File: config.mk
export PLATFORM = asap7
export DESIGN_NAME = heartbeat_window_monitor
export DESIGN_NICKNAME = d
export VERILOG_FILES = /design/src/rtl/heartbeat_window_monitor.sv
export SDC_FILE = /design/constraint.sdc
export NUM_CORES = 1
export LEC_CHECK = 0
export BUFFER_PORTS_ARGS = -buffer_cell BUFx2_ASAP7_75t_R
export CAP_MARGIN = 20
export CORE_MARGIN = 1
export CORE_UTILIZATION = 40
export CORNER = TC
export DETAILED_ROUTE_END_ITERATION = 6
export SLEW_MARGIN = 0
export SYNTH_ARGS = -nofsm -noshare
export SYNTH_HDL_FRONTEND = slang
export SYNTH_SLANG_ARGS = --single-unit
File: constraint.sdc
# times in ps, capacitances in fF
create_clock -name clk -period 380 [get_ports clk]
set_input_delay 19 -clock clk [delete_from_list [all_inputs] [get_ports clk]]
set_output_delay 19 -clock clk [all_outputs]
set_load 1 [all_outputs]
File: src/rtl/heartbeat_window_monitor.sv
// Heartbeat qualifier: measures rising-edge-to-rising-edge period of an async
// pwm line, windows each period and drives a hysteretic alive/dead FSM.
module heartbeat_window_monitor #(
    parameter int CNT_W      = 24,
    parameter int MIN_PERIOD = 40000,
    parameter int MAX_PERIOD = 60000,
    parameter int GOOD_N     = 4,
    parameter int BAD_N      = 2
) (
    input  logic             clk,
    input  logic             rst,
    input  logic             pwm,
    input  logic             enable,
    output logic             io,
    output logic [1:0]       state,
    output logic [CNT_W-1:0] period,
    output logic             period_valid,
    output logic             fault,
    output logic [1:0]       fault_code
);

    localparam logic [1:0] ST_IDLE    = 2'd0;
    localparam logic [1:0] ST_ACQUIRE = 2'd1;
    localparam logic [1:0] ST_ALIVE   = 2'd2;
    localparam logic [1:0] ST_SUSPECT = 2'd3;

    localparam int GW = $clog2(GOOD_N + 1);
    localparam int BW = $clog2(BAD_N + 1);

    localparam logic [CNT_W-1:0] MIN_C   = CNT_W'(MIN_PERIOD);
    localparam logic [CNT_W-1:0] MAX_C   = CNT_W'(MAX_PERIOD);
    localparam logic [CNT_W-1:0] CNT_SAT = CNT_W'(MAX_PERIOD + 1);
    localparam logic [CNT_W-1:0] CNT_ONE = CNT_W'(1);
    localparam logic [GW-1:0]    GOOD_C  = GW'(GOOD_N);
    localparam logic [BW-1:0]    BAD_C   = BW'(BAD_N);

    logic             sync1_reg, sync2_reg, sync_d_reg, edge_reg;
    logic [CNT_W-1:0] cnt_reg, cnt_next;
    logic             armed_reg, armed_next;
    logic [GW-1:0]    good_cnt_reg, good_cnt_next, good_inc;
    logic [BW-1:0]    bad_cnt_reg, bad_cnt_next, bad_inc;
    logic [1:0]       state_reg, state_next;
    logic [CNT_W-1:0] period_reg, period_next;
    logic             period_valid_reg, period_valid_next;
    logic             fault_reg, fault_next;
    logic [1:0]       fault_code_reg, fault_code_next;
    logic             measure, timeout, is_short, is_long, is_good, is_bad;

    // Input path keeps running regardless of enable so no edge is half-seen.
    always_ff @(posedge clk) begin
        if (rst) begin
            sync1_reg  <= 1'b0;
            sync2_reg  <= 1'b0;
            sync_d_reg <= 1'b0;
            edge_reg   <= 1'b0;
        end else begin
            sync1_reg  <= pwm;
            sync2_reg  <= sync1_reg;
            sync_d_reg <= sync2_reg;
            edge_reg   <= sync2_reg & ~sync_d_reg;
        end
    end

    always_comb begin
        measure  = edge_reg && armed_reg;
        // An edge coinciding with saturation is measured instead of timing out.
        timeout  = armed_reg && !edge_reg && (cnt_reg == CNT_SAT);
        is_short = measure && (cnt_reg < MIN_C);
        is_long  = measure && (cnt_reg > MAX_C);
        is_good  = measure && !is_short && !is_long;
        is_bad   = is_short || is_long || timeout;
        good_inc = good_cnt_reg + 1'b1;
        bad_inc  = bad_cnt_reg + 1'b1;

        if (edge_reg)                 cnt_next = CNT_ONE;
        else if (cnt_reg == CNT_SAT)  cnt_next = cnt_reg;
        else                          cnt_next = cnt_reg + 1'b1;

        if (edge_reg)      armed_next = 1'b1;
        else if (timeout)  armed_next = 1'b0;
        else               armed_next = armed_reg;

        state_next    = state_reg;
        good_cnt_next = good_cnt_reg;
        bad_cnt_next  = bad_cnt_reg;

        case (state_reg)
            ST_IDLE: begin
                if (edge_reg) begin
                    state_next    = ST_ACQUIRE;
                    good_cnt_next = '0;
                end
            end
            ST_ACQUIRE: begin
                if (is_good) begin
                    if (good_inc == GOOD_C) begin
                        state_next    = ST_ALIVE;
                        good_cnt_next = '0;
                        bad_cnt_next  = '0;
                    end else begin
                        good_cnt_next = good_inc;
                    end
                end else if (is_short) begin
                    good_cnt_next = '0;
                end else if (is_bad) begin
                    state_next    = ST_IDLE;
                    good_cnt_next = '0;
                end
            end
            ST_ALIVE: begin
                if (is_bad) begin
                    bad_cnt_next = BW'(1);
                    state_next   = (BAD_N == 1) ? ST_IDLE : ST_SUSPECT;
                end
            end
            default: begin
                if (is_good) begin
                    state_next   = ST_ALIVE;
                    bad_cnt_next = '0;
                end else if (is_bad) begin
                    if (bad_inc == BAD_C) begin
                        state_next   = ST_IDLE;
                        bad_cnt_next = '0;
                    end else begin
                        bad_cnt_next = bad_inc;
                    end
                end
            end
        endcase

        period_valid_next = measure;
        period_next       = measure ? cnt_reg : period_reg;
        fault_next        = is_bad;
        if (is_short)     fault_code_next = 2'b01;
        else if (is_bad)  fault_code_next = 2'b10;
        else              fault_code_next = fault_code_reg;

        if (!enable) begin
            state_next        = ST_IDLE;
            cnt_next          = '0;
            armed_next        = 1'b0;
            good_cnt_next     = '0;
            bad_cnt_next      = '0;
            period_valid_next = 1'b0;
            fault_next        = 1'b0;
            period_next       = period_reg;
            fault_code_next   = fault_code_reg;
        end
    end

    always_ff @(posedge clk) begin
        if (rst) begin
            cnt_reg          <= '0;
            armed_reg        <= 1'b0;
            good_cnt_reg     <= '0;
            bad_cnt_reg      <= '0;
            state_reg        <= ST_IDLE;
            period_reg       <= '0;
            period_valid_reg <= 1'b0;
            fault_reg        <= 1'b0;
            fault_code_reg   <= 2'b00;
        end else begin
            cnt_reg          <= cnt_next;
            armed_reg        <= armed_next;
            good_cnt_reg     <= good_cnt_next;
            bad_cnt_reg      <= bad_cnt_next;
            state_reg        <= state_next;
            period_reg       <= period_next;
            period_valid_reg <= period_valid_next;
            fault_reg        <= fault_next;
            fault_code_reg   <= fault_code_next;
        end
    end

    assign io           = (state_reg == ST_ALIVE) || (state_reg == ST_SUSPECT);
    assign state        = state_reg;
    assign period       = period_reg;
    assign period_valid = period_valid_reg;
    assign fault        = fault_reg;
    assign fault_code   = fault_code_reg;

endmodule

==> impl_results.md, run 1 <==
- Synth-to-layout area growth: 17.6%
- Fin. Hold Viols: 0
- Worst-Margin Slew: about 160 ps
- R2r worst-path depth: 8
- WL M4: 47 um
- HP Class: in2reg
- Outcome: finished clean
- Die height: 12.3 um
- Final Slew Violations: 0
- Post-synthesis adder-cell area fraction: 0%
- CTS clk-pin slew, worst paths: roughly 34 ps
- Initial Util: 41.4%
- Fin area: around 50 um^2
- Crit path cell chain: OR5x1 > OR4x1 > OR3x1 > OR3x1 > OR3x1 > OR3x1 > OAI21x1 > AND3x2
- Nets: 399
- Synth cell count leaders: 64 x DFFHQNx1, 61 x INVx1, 30 x AND3x1, 30 x AO21x1, 28 x OA211x2
- Total clock sinks: 64
- Distinct cells, synth: 28
- Num CTS Buffers: 9
- Total GRT Usage: 6.56%
- Setup TNS: 0 ps
- Number of global-route vias before repair: 2913
- Reg-to-reg startpoint: cnt_reg[4]
- Synthesis-stage register bit count: 64
- Root Buffer: BUFx2
- Wire per inst: roughly 1.6 um
- Startpoint types: flip-flop
- H-tree levels: 3
- Cell mode on critical path: OR3x1
- Sequential area share after synthesis: 44.0%
- First-pass GRT wire length: about 1.3 mm
- Count leader, synth: DFFHQNx1
- Peak fanout along the critical path: 5
- XOR/XNOR Fraction of Synth Area: under 10%
- Ys async rst share: 0%
- Maximum vdd drop: 3.54 mV
- Largest family of logic cells by synthesized area: simple AND/OR/NAND/NOR gates
- Main synth FF type: DFFHQNx1
- Port Buf Inserts: 34
- DRT iter0 DRCs: between 70 and 80
- Slowest cell on the critical path: OR5x1
- Die ar.: 151 um^2
- Final setup viols: 0
- Worst R2R Setup Slack: between 10 and 15 ps
- Pre-CTS WS: approximately 13 ps
- Mapped cell area: 42.5 um^2
- Gate power share: 3.3%
- CTS tree: done
- Crit path largest cell delay: ~64 ps
- WL M2: between 300 and 400 um
- Final Skew: 6.39 ps
- Drc violations: 0
- Worst EP required: 431 ps
- Die width: approximately 12 um
- Gate Count Post-Synth: 341
- Post-route insts no fill: roughly 470
- Pwr/cell area: 7360 nW/um^2
- NetSw: between 80 and 90 uW
- GP Congestion: 0.535
- Crit Reg-Reg Endpoint: cnt_reg[23]
- Crit path time final: 368 ps
- Diodes inserted: 0
- Critical Path AT: 419 ps
- Max-cap violations: 0
- Post-DP HPWL: 551 um
- Cell row count: 37
- Skew-Pair Late Insertion Delay: 64 ps
- Core box area: 102 um^2
- Share of layout cells above drive strength 1: 35.3%
- Placed insts: 451
- Sequential share of power: 54.2%
- Compound-Gate Fraction of Synth Area: 21.0%
- Leakage power: 0.0519 uW
- M3 WL: 356 um
- YS warnings: 1
- Syn_area_per_cell: around 0.12 um^2
- Crit path to: cnt_reg[23]
- DP Area: 47.6 um^2
- Vias per cell: 6.42
- Clk network pwr share: a little over two fifths
- Post-synthesis simple-gate area fraction: roughly a quarter
- Filler instances: approximately 550
- Remaining Overflow, GRT: 0
- PnR worst setup slack: about 12 ps
- I/O pin cnt: 35
- Sw frac: 22.5%
- Synth Net Count: 345
- Via Count: between 3000 and 4000
- Final worst path period share: between 90% and 100%
- Worst-case clock buffer depth: 2
- P_int: 285 uW
- Routed Antenna Nets: 0
- Initial DRT Pass Iterations: 4
- Largest net degree at the start of global routing: 30
- Synth top area share: 44.0%
- Fmax: 2710 MHz
- Post-CTS sizing: 0
- Kind of critical path: reg2reg
- Worst setup startpoint: cnt_reg[4]
- Endpoint type of the worst setup path: flip-flop
- Post-synth top area cell: DFFHQNx1
- RSZ-0062 raised after global routing: false
- Relative slew slack: about half
- Largest cells by area after synthesis: DFFHQNx1 44%, OA211x2 7.7%, INVx1 6.3%
- Final Routed Wirelength: slightly below 800 um
cell usage in the layout, fill, tap and decap left out, types with 12 or more instances in the layout:
master,count
DFFHQNx1,64
INVx1,61
BUFx2,51
NAND2x1,21
AND3x1,30
OR2x2,12
OA211x2,28
BUFx3,17
AO21x1,30
OR3x1,17
AND2x2,15
worst min-delay path by stage:
stage	slack (ps)	startpoint	to	cells after the start
after CTS	13	rst	sync_d_reg	5
after global routing	9	rst	sync_d_reg	5
final	16	rst	sync_d_reg	5
after global placement	39	rst	sync2_reg	2
after detailed placement	39	rst	sync2_reg	2
after floorplan	14	rst	sync2_reg	1
cell families (layout without fill, tap and decap cells):
| family | Yosys count | count (layout) |
|---|---|---|
| AOI/OAI and AO/OA | 81 | 81 |
| buffers and inverters | 77 | 136 |
| xor gates and xnor gates | 3 | 3 |
| and+or+nand+nor | 116 | 116 |
| DFF | 64 | 64 |
worst max-delay path: cells and delay by family (launching register included):
kind | cells | cell delay (ps)
and+or+nand+nor | 7 | 281
DFF | 1 | 57
AOI/OAI and AO/OA | 1 | 17
power by group through the flow:
stage          clock (uW)  combinational, uW  sequential (uW)
6_report              156               12.2              199
5_1_grt               165               13.0              199
4_1_cts               158               12.3              199
3_5_place_dp            0               11.1              208
3_3_place_gp            0               11.1              208
2_1_floorplan           0               8.88              208
per-layer routing:
layer  vias up  GRT usage, %  part of all wire, %
M3         122          12.3                   46
M4          36          2.10                  6.1
M7           -             0                    0
M2        1629          15.0                   44
M6           0             0                    0
M1        1255             -                    -
M5           0          2.80                  4.0
layout make-up:
| class | count | area [um^2] | area share [%] |
|---|---|---|---|
| Tap cell | 74 | 2.16 | 4.32 |
| Timing Repair Buffer | 59 | 4.62 | 9.26 |
| Clock buffer | 14 | 1.69 | 3.39 |
| Clock inverter | 2 | 0.175 | 0.350 |
| Multi-Input combinational cell | 200 | 20.0 | 40.0 |
| Inverter | 61 | 2.67 | 5.34 |
| Sequential cell | 64 | 18.7 | 37.4 |
per-stage QoR:
stage                     power (uW)  hold WS (ps)  utilization, %
final                            368          15.5            48.7
after global routing             377          8.53            48.7
after CTS                        370          12.5            48.7
after detailed placement         219          38.9            46.4
after global placement           219          38.7            46.4
after floorplan                  217          14.5               -
what timing repair did:
item,4_1_cts,5_1_grt
setup buffers,0,0
hold buffers,7,0
endpoints found under the setup margin,0,0
endpoints found under the hold margin,5,0
(Power assumes the default switching activity.)
==> inputs of run 2 (changes only) <==
--- a/config.mk
+++ b/config.mk
@@ -11,6 +11,7 @@
 export CORE_UTILIZATION = 40
 export CORNER = TC
 export DETAILED_ROUTE_END_ITERATION = 6
+export REMOVE_ABC_BUFFERS = 1
 export SLEW_MARGIN = 0
 export SYNTH_ARGS = -nofsm -noshare
 export SYNTH_HDL_FRONTEND = slang
==> run 2 against run 1 <==
  * Clock skew decreased by 1.1 ps
  * Flip-flop and latch count unchanged
  * Die area unchanged
  * First-iteration DRC count increased by 13%
  * Design area decreased by 0.91%
  * Routed wire length decreased by 1.7%
  * Power decreased by 12%
  * Cell count increased by 0.21%
  * Critical path type unchanged
  * Critical endpoint unchanged
  * Highest routed layer unchanged
==> impl_results.md, run 2 (synthesized netlist as in run 1, its figures left out) <==
- Outcome: finished clean (unchanged)
- Total GRT Usage: 6.47% (was 6.56%)
- WL M4: 54 um (was 47 um)
- Cell row count: 37 (unchanged)
- WL M2: 327 um (was 338 um)
- Remaining Overflow, GRT: 0 (unchanged)
- Final worst path period share: 96.7% (was 96.9%)
- Relative slew slack: 48.5% (was 51.1%)
- Via Count: 2980 (was 3042)
- Placed insts: 454 (was 451)
- Diodes inserted: 0 (unchanged)
- Commonest non-fill, non-tap cell in the layout: DFFHQNx1 (unchanged)
- HP Class: in2reg (unchanged)
- Port Buf Inserts: 34 (unchanged)
- First-pass GRT wire length: 1.26 mm (was 1.29 mm)
- Share of layout cells above drive strength 1: 35.4% (was 35.3%)
- Setup TNS: 0 ps (unchanged)
- Vias per cell: 6.27 (was 6.42)
- CTS clk-pin slew, worst paths: 29 ps (was 34 ps)
- Worst-case clock buffer depth: 2 (unchanged)
- Die height: 12.3 um (unchanged)
- Worst R2R Setup Slack: 13 ps (was 12 ps)
- Drc violations: 0 (unchanged)
- DRT iter0 DRCs: 81 (was 72)
- Endpoint type of the worst setup path: flip-flop (unchanged)
- Largest net degree at the start of global routing: 33 (was 30)
- Leakage power: 0.0515 uW (was 0.0519 uW)
- Final Slew Violations: 0 (unchanged)
- Fin. Hold Viols: 0 (unchanged)
- RSZ-0062 raised after global routing: false (unchanged)
- Max layer used: M5 (unchanged)
- Post-route insts no fill: 475 (was 474)
- Cell mode on critical path: OR3x1 (unchanged)
- H-tree levels: 3 (unchanged)
- Die width: 12.3 um (unchanged)
- Startpoint types: flip-flop (unchanged)
- Final Routed Wirelength: 760 um (was 773 um)
- Final Skew: 5.34 ps (was 6.39 ps)
- R2r worst-path depth: 8 (unchanged)
- I/O pin cnt: 35 (unchanged)
- Core box area: 102 um^2 (unchanged)
- CTS tree: done (unchanged)
- Die ar.: 151 um^2 (unchanged)
- Synth-to-layout area growth: 16.6% (was 17.6%)
- Worst-Margin Slew: 165 ps (was 156 ps)
- Fmax: 2720 MHz (was 2710 MHz)
- Total clock sinks: 64 (unchanged)
- Kind of critical path: reg2reg (unchanged)
- Max-cap violations: 0 (unchanged)
- WP buf/inv: 0 (unchanged)
- Number of global-route vias before repair: 2700 (was 2913)
- Root Buffer: BUFx2 (unchanged)
- Pwr/cell area: 6520 nW/um^2 (was 7360 nW/um^2)
- GP Congestion: 0.518 (was 0.535)
- Num CTS Buffers: 9 (unchanged)
- Crit path time final: 367 ps (was 368 ps)
- Post-CTS sizing: 0 (unchanged)
- Initial Util: 41.4% (unchanged)
- Routed Antenna Nets: 0 (unchanged)
- Slowest cell on the critical path: DFFHQNx1 (was OR5x1)
- Nets: 402 (was 399)
- Initial DRT Pass Iterations: 3 (was 4)
- M3 WL: 344 um (was 356 um)
- Post-DP HPWL: 538 um (was 551 um)
- Maximum vdd drop: 2.74 mV (was 3.54 mV)
- Delay-heaviest family, CP: simple AND/OR/NAND/NOR gates (unchanged)
- Crit path cell chain: OR5x1 > OR4x1 > OR3x1 > OR3x1 > OR3x1 > OR3x1 > OAI21x1 > AND3x2 (unchanged)
- Filler instances: 555 (was 548)
- Wire per inst: 1.60 um (was 1.63 um)
- Final setup viols: 0 (unchanged)
- Crit path largest cell delay: 58 ps (was 64 ps)
- Most frequent cells in the layout: 64 x DFFHQNx1, 61 x INVx1, 52 x BUFx2 (was 64 x DFFHQNx1, 61 x INVx1, 51 x BUFx2)
- Min-Delay Path Depth: 4 (was 5)
- Critical Path Stages: 8 (unchanged)
- Critical Path AT: 415 ps (was 419 ps)
- Worst EP required: 428 ps (was 431 ps)
- Skew-Pair Late Insertion Delay: 62 ps (was 64 ps)
- Peak fanout along the critical path: 4 (was 5)
run 2: per-stage QoR:
step	util [%]	area, um^2	setup slack, ps	total power (uW)	hold slack, ps
floorplan	-	41.3	-28.1	215	14.5
CTS	48.1	49.3	3.87	324	0.443
global route	48.3	49.5	3.41	332	0.238
detailed placement	46.6	47.8	5.62	219	38.5
finish	48.3	49.5	12.7	322	6.60
global placement	46.6	47.8	11.9	219	38.4
run 2: report_power, final:
part | total, uW | switching, uW | leakage [uW] | internal [uW]
Combinational | 11.9 | 7.40 | 0.0362 | 4.42
Clock | 111 | 64.2 | 0.00126 | 47.0
Sequential | 199 | 0.638 | 0.0140 | 199
Total | 322 | 72.3 | 0.0515 | 250
run 2: worst min-delay path: stages:
cell and delay, ps:
BUFx2 15, BUFx2 17, BUFx2 17, AND2x2 18
run 2: area by class of cell:
class                   count  area, um^2  share of cell area (%)
flip-flops and latches     64        18.7                    37.7
clock buffers              14        1.20                    2.42
inverters                  61        2.67                    5.39
repair buffers             62        4.84                    9.78
multi-input cells         200        20.0                    40.3
well taps                  74        2.16                    4.36
run 2: layer usage:
layer  global-route usage (%)  vias up
M3                       11.6      131
M6                          0        0
M1                          -     1259
M7                          0        -
M4                       1.97       37
M5                       3.08        0
M2                       15.2     1553
run 2: path summary, 6_finish.rpt:
path / start / to
worst max-delay path: cnt_reg[0] / cnt_reg[23]
worst min-delay path: pwm / sync1_reg
worst max register to register: cnt_reg[0] / cnt_reg[23]
worst min register to register: sync2_reg / sync_d_reg
run 2: repair_timing:
item | 4_1_cts | 5_1_grt
hold buffers | 5 | 1
hold endpoints to repair | 5 | 1
setup buffers | 0 | 1
setup endpoints to repair | 0 | 1
==> inputs of run 3 (changes only) <==
--- a/config.mk
+++ b/config.mk
@@ -10,6 +10,7 @@
 export CORE_MARGIN = 1
 export CORE_UTILIZATION = 40
 export CORNER = TC
+export CTS_BUF_LIST = BUFx4_ASAP7_75t_R
 export DETAILED_ROUTE_END_ITERATION = 6
 export REMOVE_ABC_BUFFERS = 1
 export SLEW_MARGIN = 0
==> run 3 against run 2 <==
  * Combinational power fell by 3%
  * Die area did not move
  * Critical path depth did not move
  * Sequential share of layout area did not move
  * Flip-flop and latch count did not move
  * Setup slack improved by 3.6 ps
  * Count of clock-buffer cells in the layout fell by 2
  * Global-route usage did not move
  * Register-to-register slack improved by 4 ps
  * First-iteration DRC count rose by 8.6%
  * Power rose by 3.4%
  * Non-clock buffer count fell by 2
  * Critical path type unchanged
  * Highest routed layer unchanged
==> impl_results.md, run 3 (synthesized netlist as in run 1, its figures left out) <==
- Fin area: 49.5 um^2 (unchanged)
- Remaining Overflow, GRT: 0 (unchanged)
- Pwr/cell area: 6740 nW/um^2 (was 6520 nW/um^2)
- Peak fanout along the critical path: 4 (unchanged)
- Initial Util: 41.4% (unchanged)
- Crit path cell chain: OR5x1 > OR4x1 > OR3x1 > OR3x1 > OR3x1 > OR3x1 > OAI21x1 > AND3x2 (unchanged)
- Multi-input logic area: 20.0 um^2 (unchanged)
- Final worst path period share: 95.7% (was 96.7%)
- Commonest non-fill, non-tap cell in the layout: DFFHQNx1 (unchanged)
- PnR worst setup slack: 16.3 ps (was 12.7 ps)
- Final Routed Wirelength: 758 um (was 760 um)
- WL M4: 62 um (was 54 um)
- Diodes inserted: 0 (unchanged)
- Relative slew slack: 48.3% (was 48.5%)
- Cell row count: 37 (unchanged)
- Vias per cell: 6.33 (was 6.27)
- Fin. Hold Viols: 0 (unchanged)
- Final Skew: 4.03 ps (was 5.34 ps)
- GP Congestion: 0.518 (unchanged)
- Pre-CTS WS: 5.62 ps (unchanged)
- Root Buffer: BUFx4 (was BUFx2)
- Worst-case clock buffer depth: 2 (unchanged)
- Most frequent cells in the layout: 64 x DFFHQNx1, 61 x INVx1, 38 x BUFx2 (was 64 x DFFHQNx1, 61 x INVx1, 52 x BUFx2)
- Endpoint type of the worst setup path: flip-flop (unchanged)
- Routed Antenna Nets: 0 (unchanged)
- Reg-to-reg startpoint: cnt_reg[0] (unchanged)
- Skew-Pair Late Insertion Delay: 61 ps (was 62 ps)
- Startpoint types: flip-flop (unchanged)
- Port Buf Inserts: 34 (unchanged)
- Cell mode on critical path: OR3x1 (unchanged)
- First-pass GRT wire length: 1.27 mm (was 1.26 mm)
- Die width: 12.3 um (unchanged)
- Worst EP required: 428 ps (about the same)
- Synth-to-layout area growth: 16.6% (unchanged)
- Worst-Margin Slew: 165 ps (about the same)
- Nets: 400 (was 402)
- Core box area: 102 um^2 (unchanged)
- Wire per inst: 1.60 um (about the same)
- Crit path to: cnt_reg[23] (unchanged)
- Post-CTS sizing: 0 (unchanged)
- Total clock sinks: 64 (unchanged)
- Final Core Density: 48.3% (unchanged)
- Fmax: 2750 MHz (was 2720 MHz)
- Crit path largest cell delay: 57 ps (was 58 ps)
- Initial DRT Pass Iterations: 4 (was 3)
- Die height: 12.3 um (unchanged)
- Worst setup startpoint: cnt_reg[0] (unchanged)
- CTS tree: done (unchanged)
- DRT iter0 DRCs: 88 (was 81)
- M3 WL: 342 um (was 344 um)
- Leakage power: 0.0516 uW (was 0.0515 uW)
- Crit Reg-Reg Endpoint: cnt_reg[23] (unchanged)
- Largest net degree at the start of global routing: 33 (unchanged)
- Final setup viols: 0 (unchanged)
- CTS clk-pin slew, worst paths: 20 ps (was 29 ps)
- H-tree levels: 3 (unchanged)
- Maximum vdd drop: 2.41 mV (was 2.74 mV)
- DP Area: 47.8 um^2 (unchanged)
- WL M2: 321 um (was 327 um)
- Max-cap violations: 0 (unchanged)
- Post-DP HPWL: 538 um (unchanged)
- HP Class: in2reg (unchanged)
- Drc violations: 0 (unchanged)
- Worst R2R Setup Slack: 16 ps (was 13 ps)
- Slowest cell on the critical path: OR5x1 (was DFFHQNx1)
- Share of layout cells above drive strength 1: 35.1% (was 35.4%)
- Final Slew Violations: 0 (unchanged)
- Outcome: finished clean (unchanged)
- Total GRT Usage: 6.47% (unchanged)
- Setup TNS: 0 ps (unchanged)
- Die ar.: 151 um^2 (unchanged)
- Num CTS Buffers: 9 (unchanged)
- Storage element area: 18.7 um^2 (unchanged)
- Min Hold Slack: 3.81 ps (was 6.60 ps)
- RSZ-0062 raised after global routing: false (unchanged)
- I/O pin cnt: 35 (unchanged)
- Via Count: 2995 (was 2980)
- Kind of critical path: reg2reg (unchanged)
- Critical Path AT: 412 ps (was 415 ps)
- Number of global-route vias before repair: 2708 (was 2700)
- R2r worst-path depth: 8 (unchanged)
- Filler instances: 548 (was 555)
- Crit path time final: 364 ps (was 367 ps)
## run 3: layout make-up
cell class | instances | area share (%)
repair buffers | 60 | 9.49
clock buffers | 12 | 2.47
inverters | 61 | 5.39
multi-input cells | 200 | 40.3
well taps | 74 | 4.36
flip-flops and latches | 64 | 37.7
clock inverters | 2 | 0.236
## run 3: metal layers
| metal | global-route usage [%] | share of wire (%) | vias up |
|---|---|---|---|
| M4 | 2.21 | 8.2 | 32 |
| M6 | 0 | 0 | 0 |
| M1 | - | - | 1255 |
| M7 | 0 | 0 | - |
| M3 | 11.7 | 45 | 145 |
| M5 | 2.83 | 4.2 | 0 |
| M2 | 15.2 | 42 | 1563 |
## run 3: power breakdown
group,total (uW),switching [uW],internal [uW]
registers,200,0.635,200
clock network,122,64.2,57.6
logic,11.5,7.29,4.19
total,334,72.2,261
## run 3: worst min path at each step
| stage | cells past startpoint | from | end |
|---|---|---|---|
| 4_1_cts | 4 | rst | sync2_reg |
| 5_1_grt | 4 | rst | sync2_reg |
| 6_report | 4 | rst | sync2_reg |
| 2_1_floorplan | 1 | rst | sync2_reg |
| 3_3_place_gp | 2 | rst | sync2_reg |
| 3_5_place_dp | 2 | rst | sync2_reg |
## run 3: critical path, delay by kind of cell, from the launching register on
family          cells  cell delay [ps]
compound gates      1               17
simple gates        7              278
flops               1               55
## run 3: stage by stage
step,instances,total power [uW]
global placement,454,219
CTS,472,336
finish,473,334
detailed placement,454,219
floorplan,325,215
global route,473,344
## run 3: what timing repair did
item                                   in CTS  in global routing
setup buffers                               0                  1
hold buffers                                4                  0
setup endpoints to repair                   0                  1
endpoints found under the hold margin       5                  0
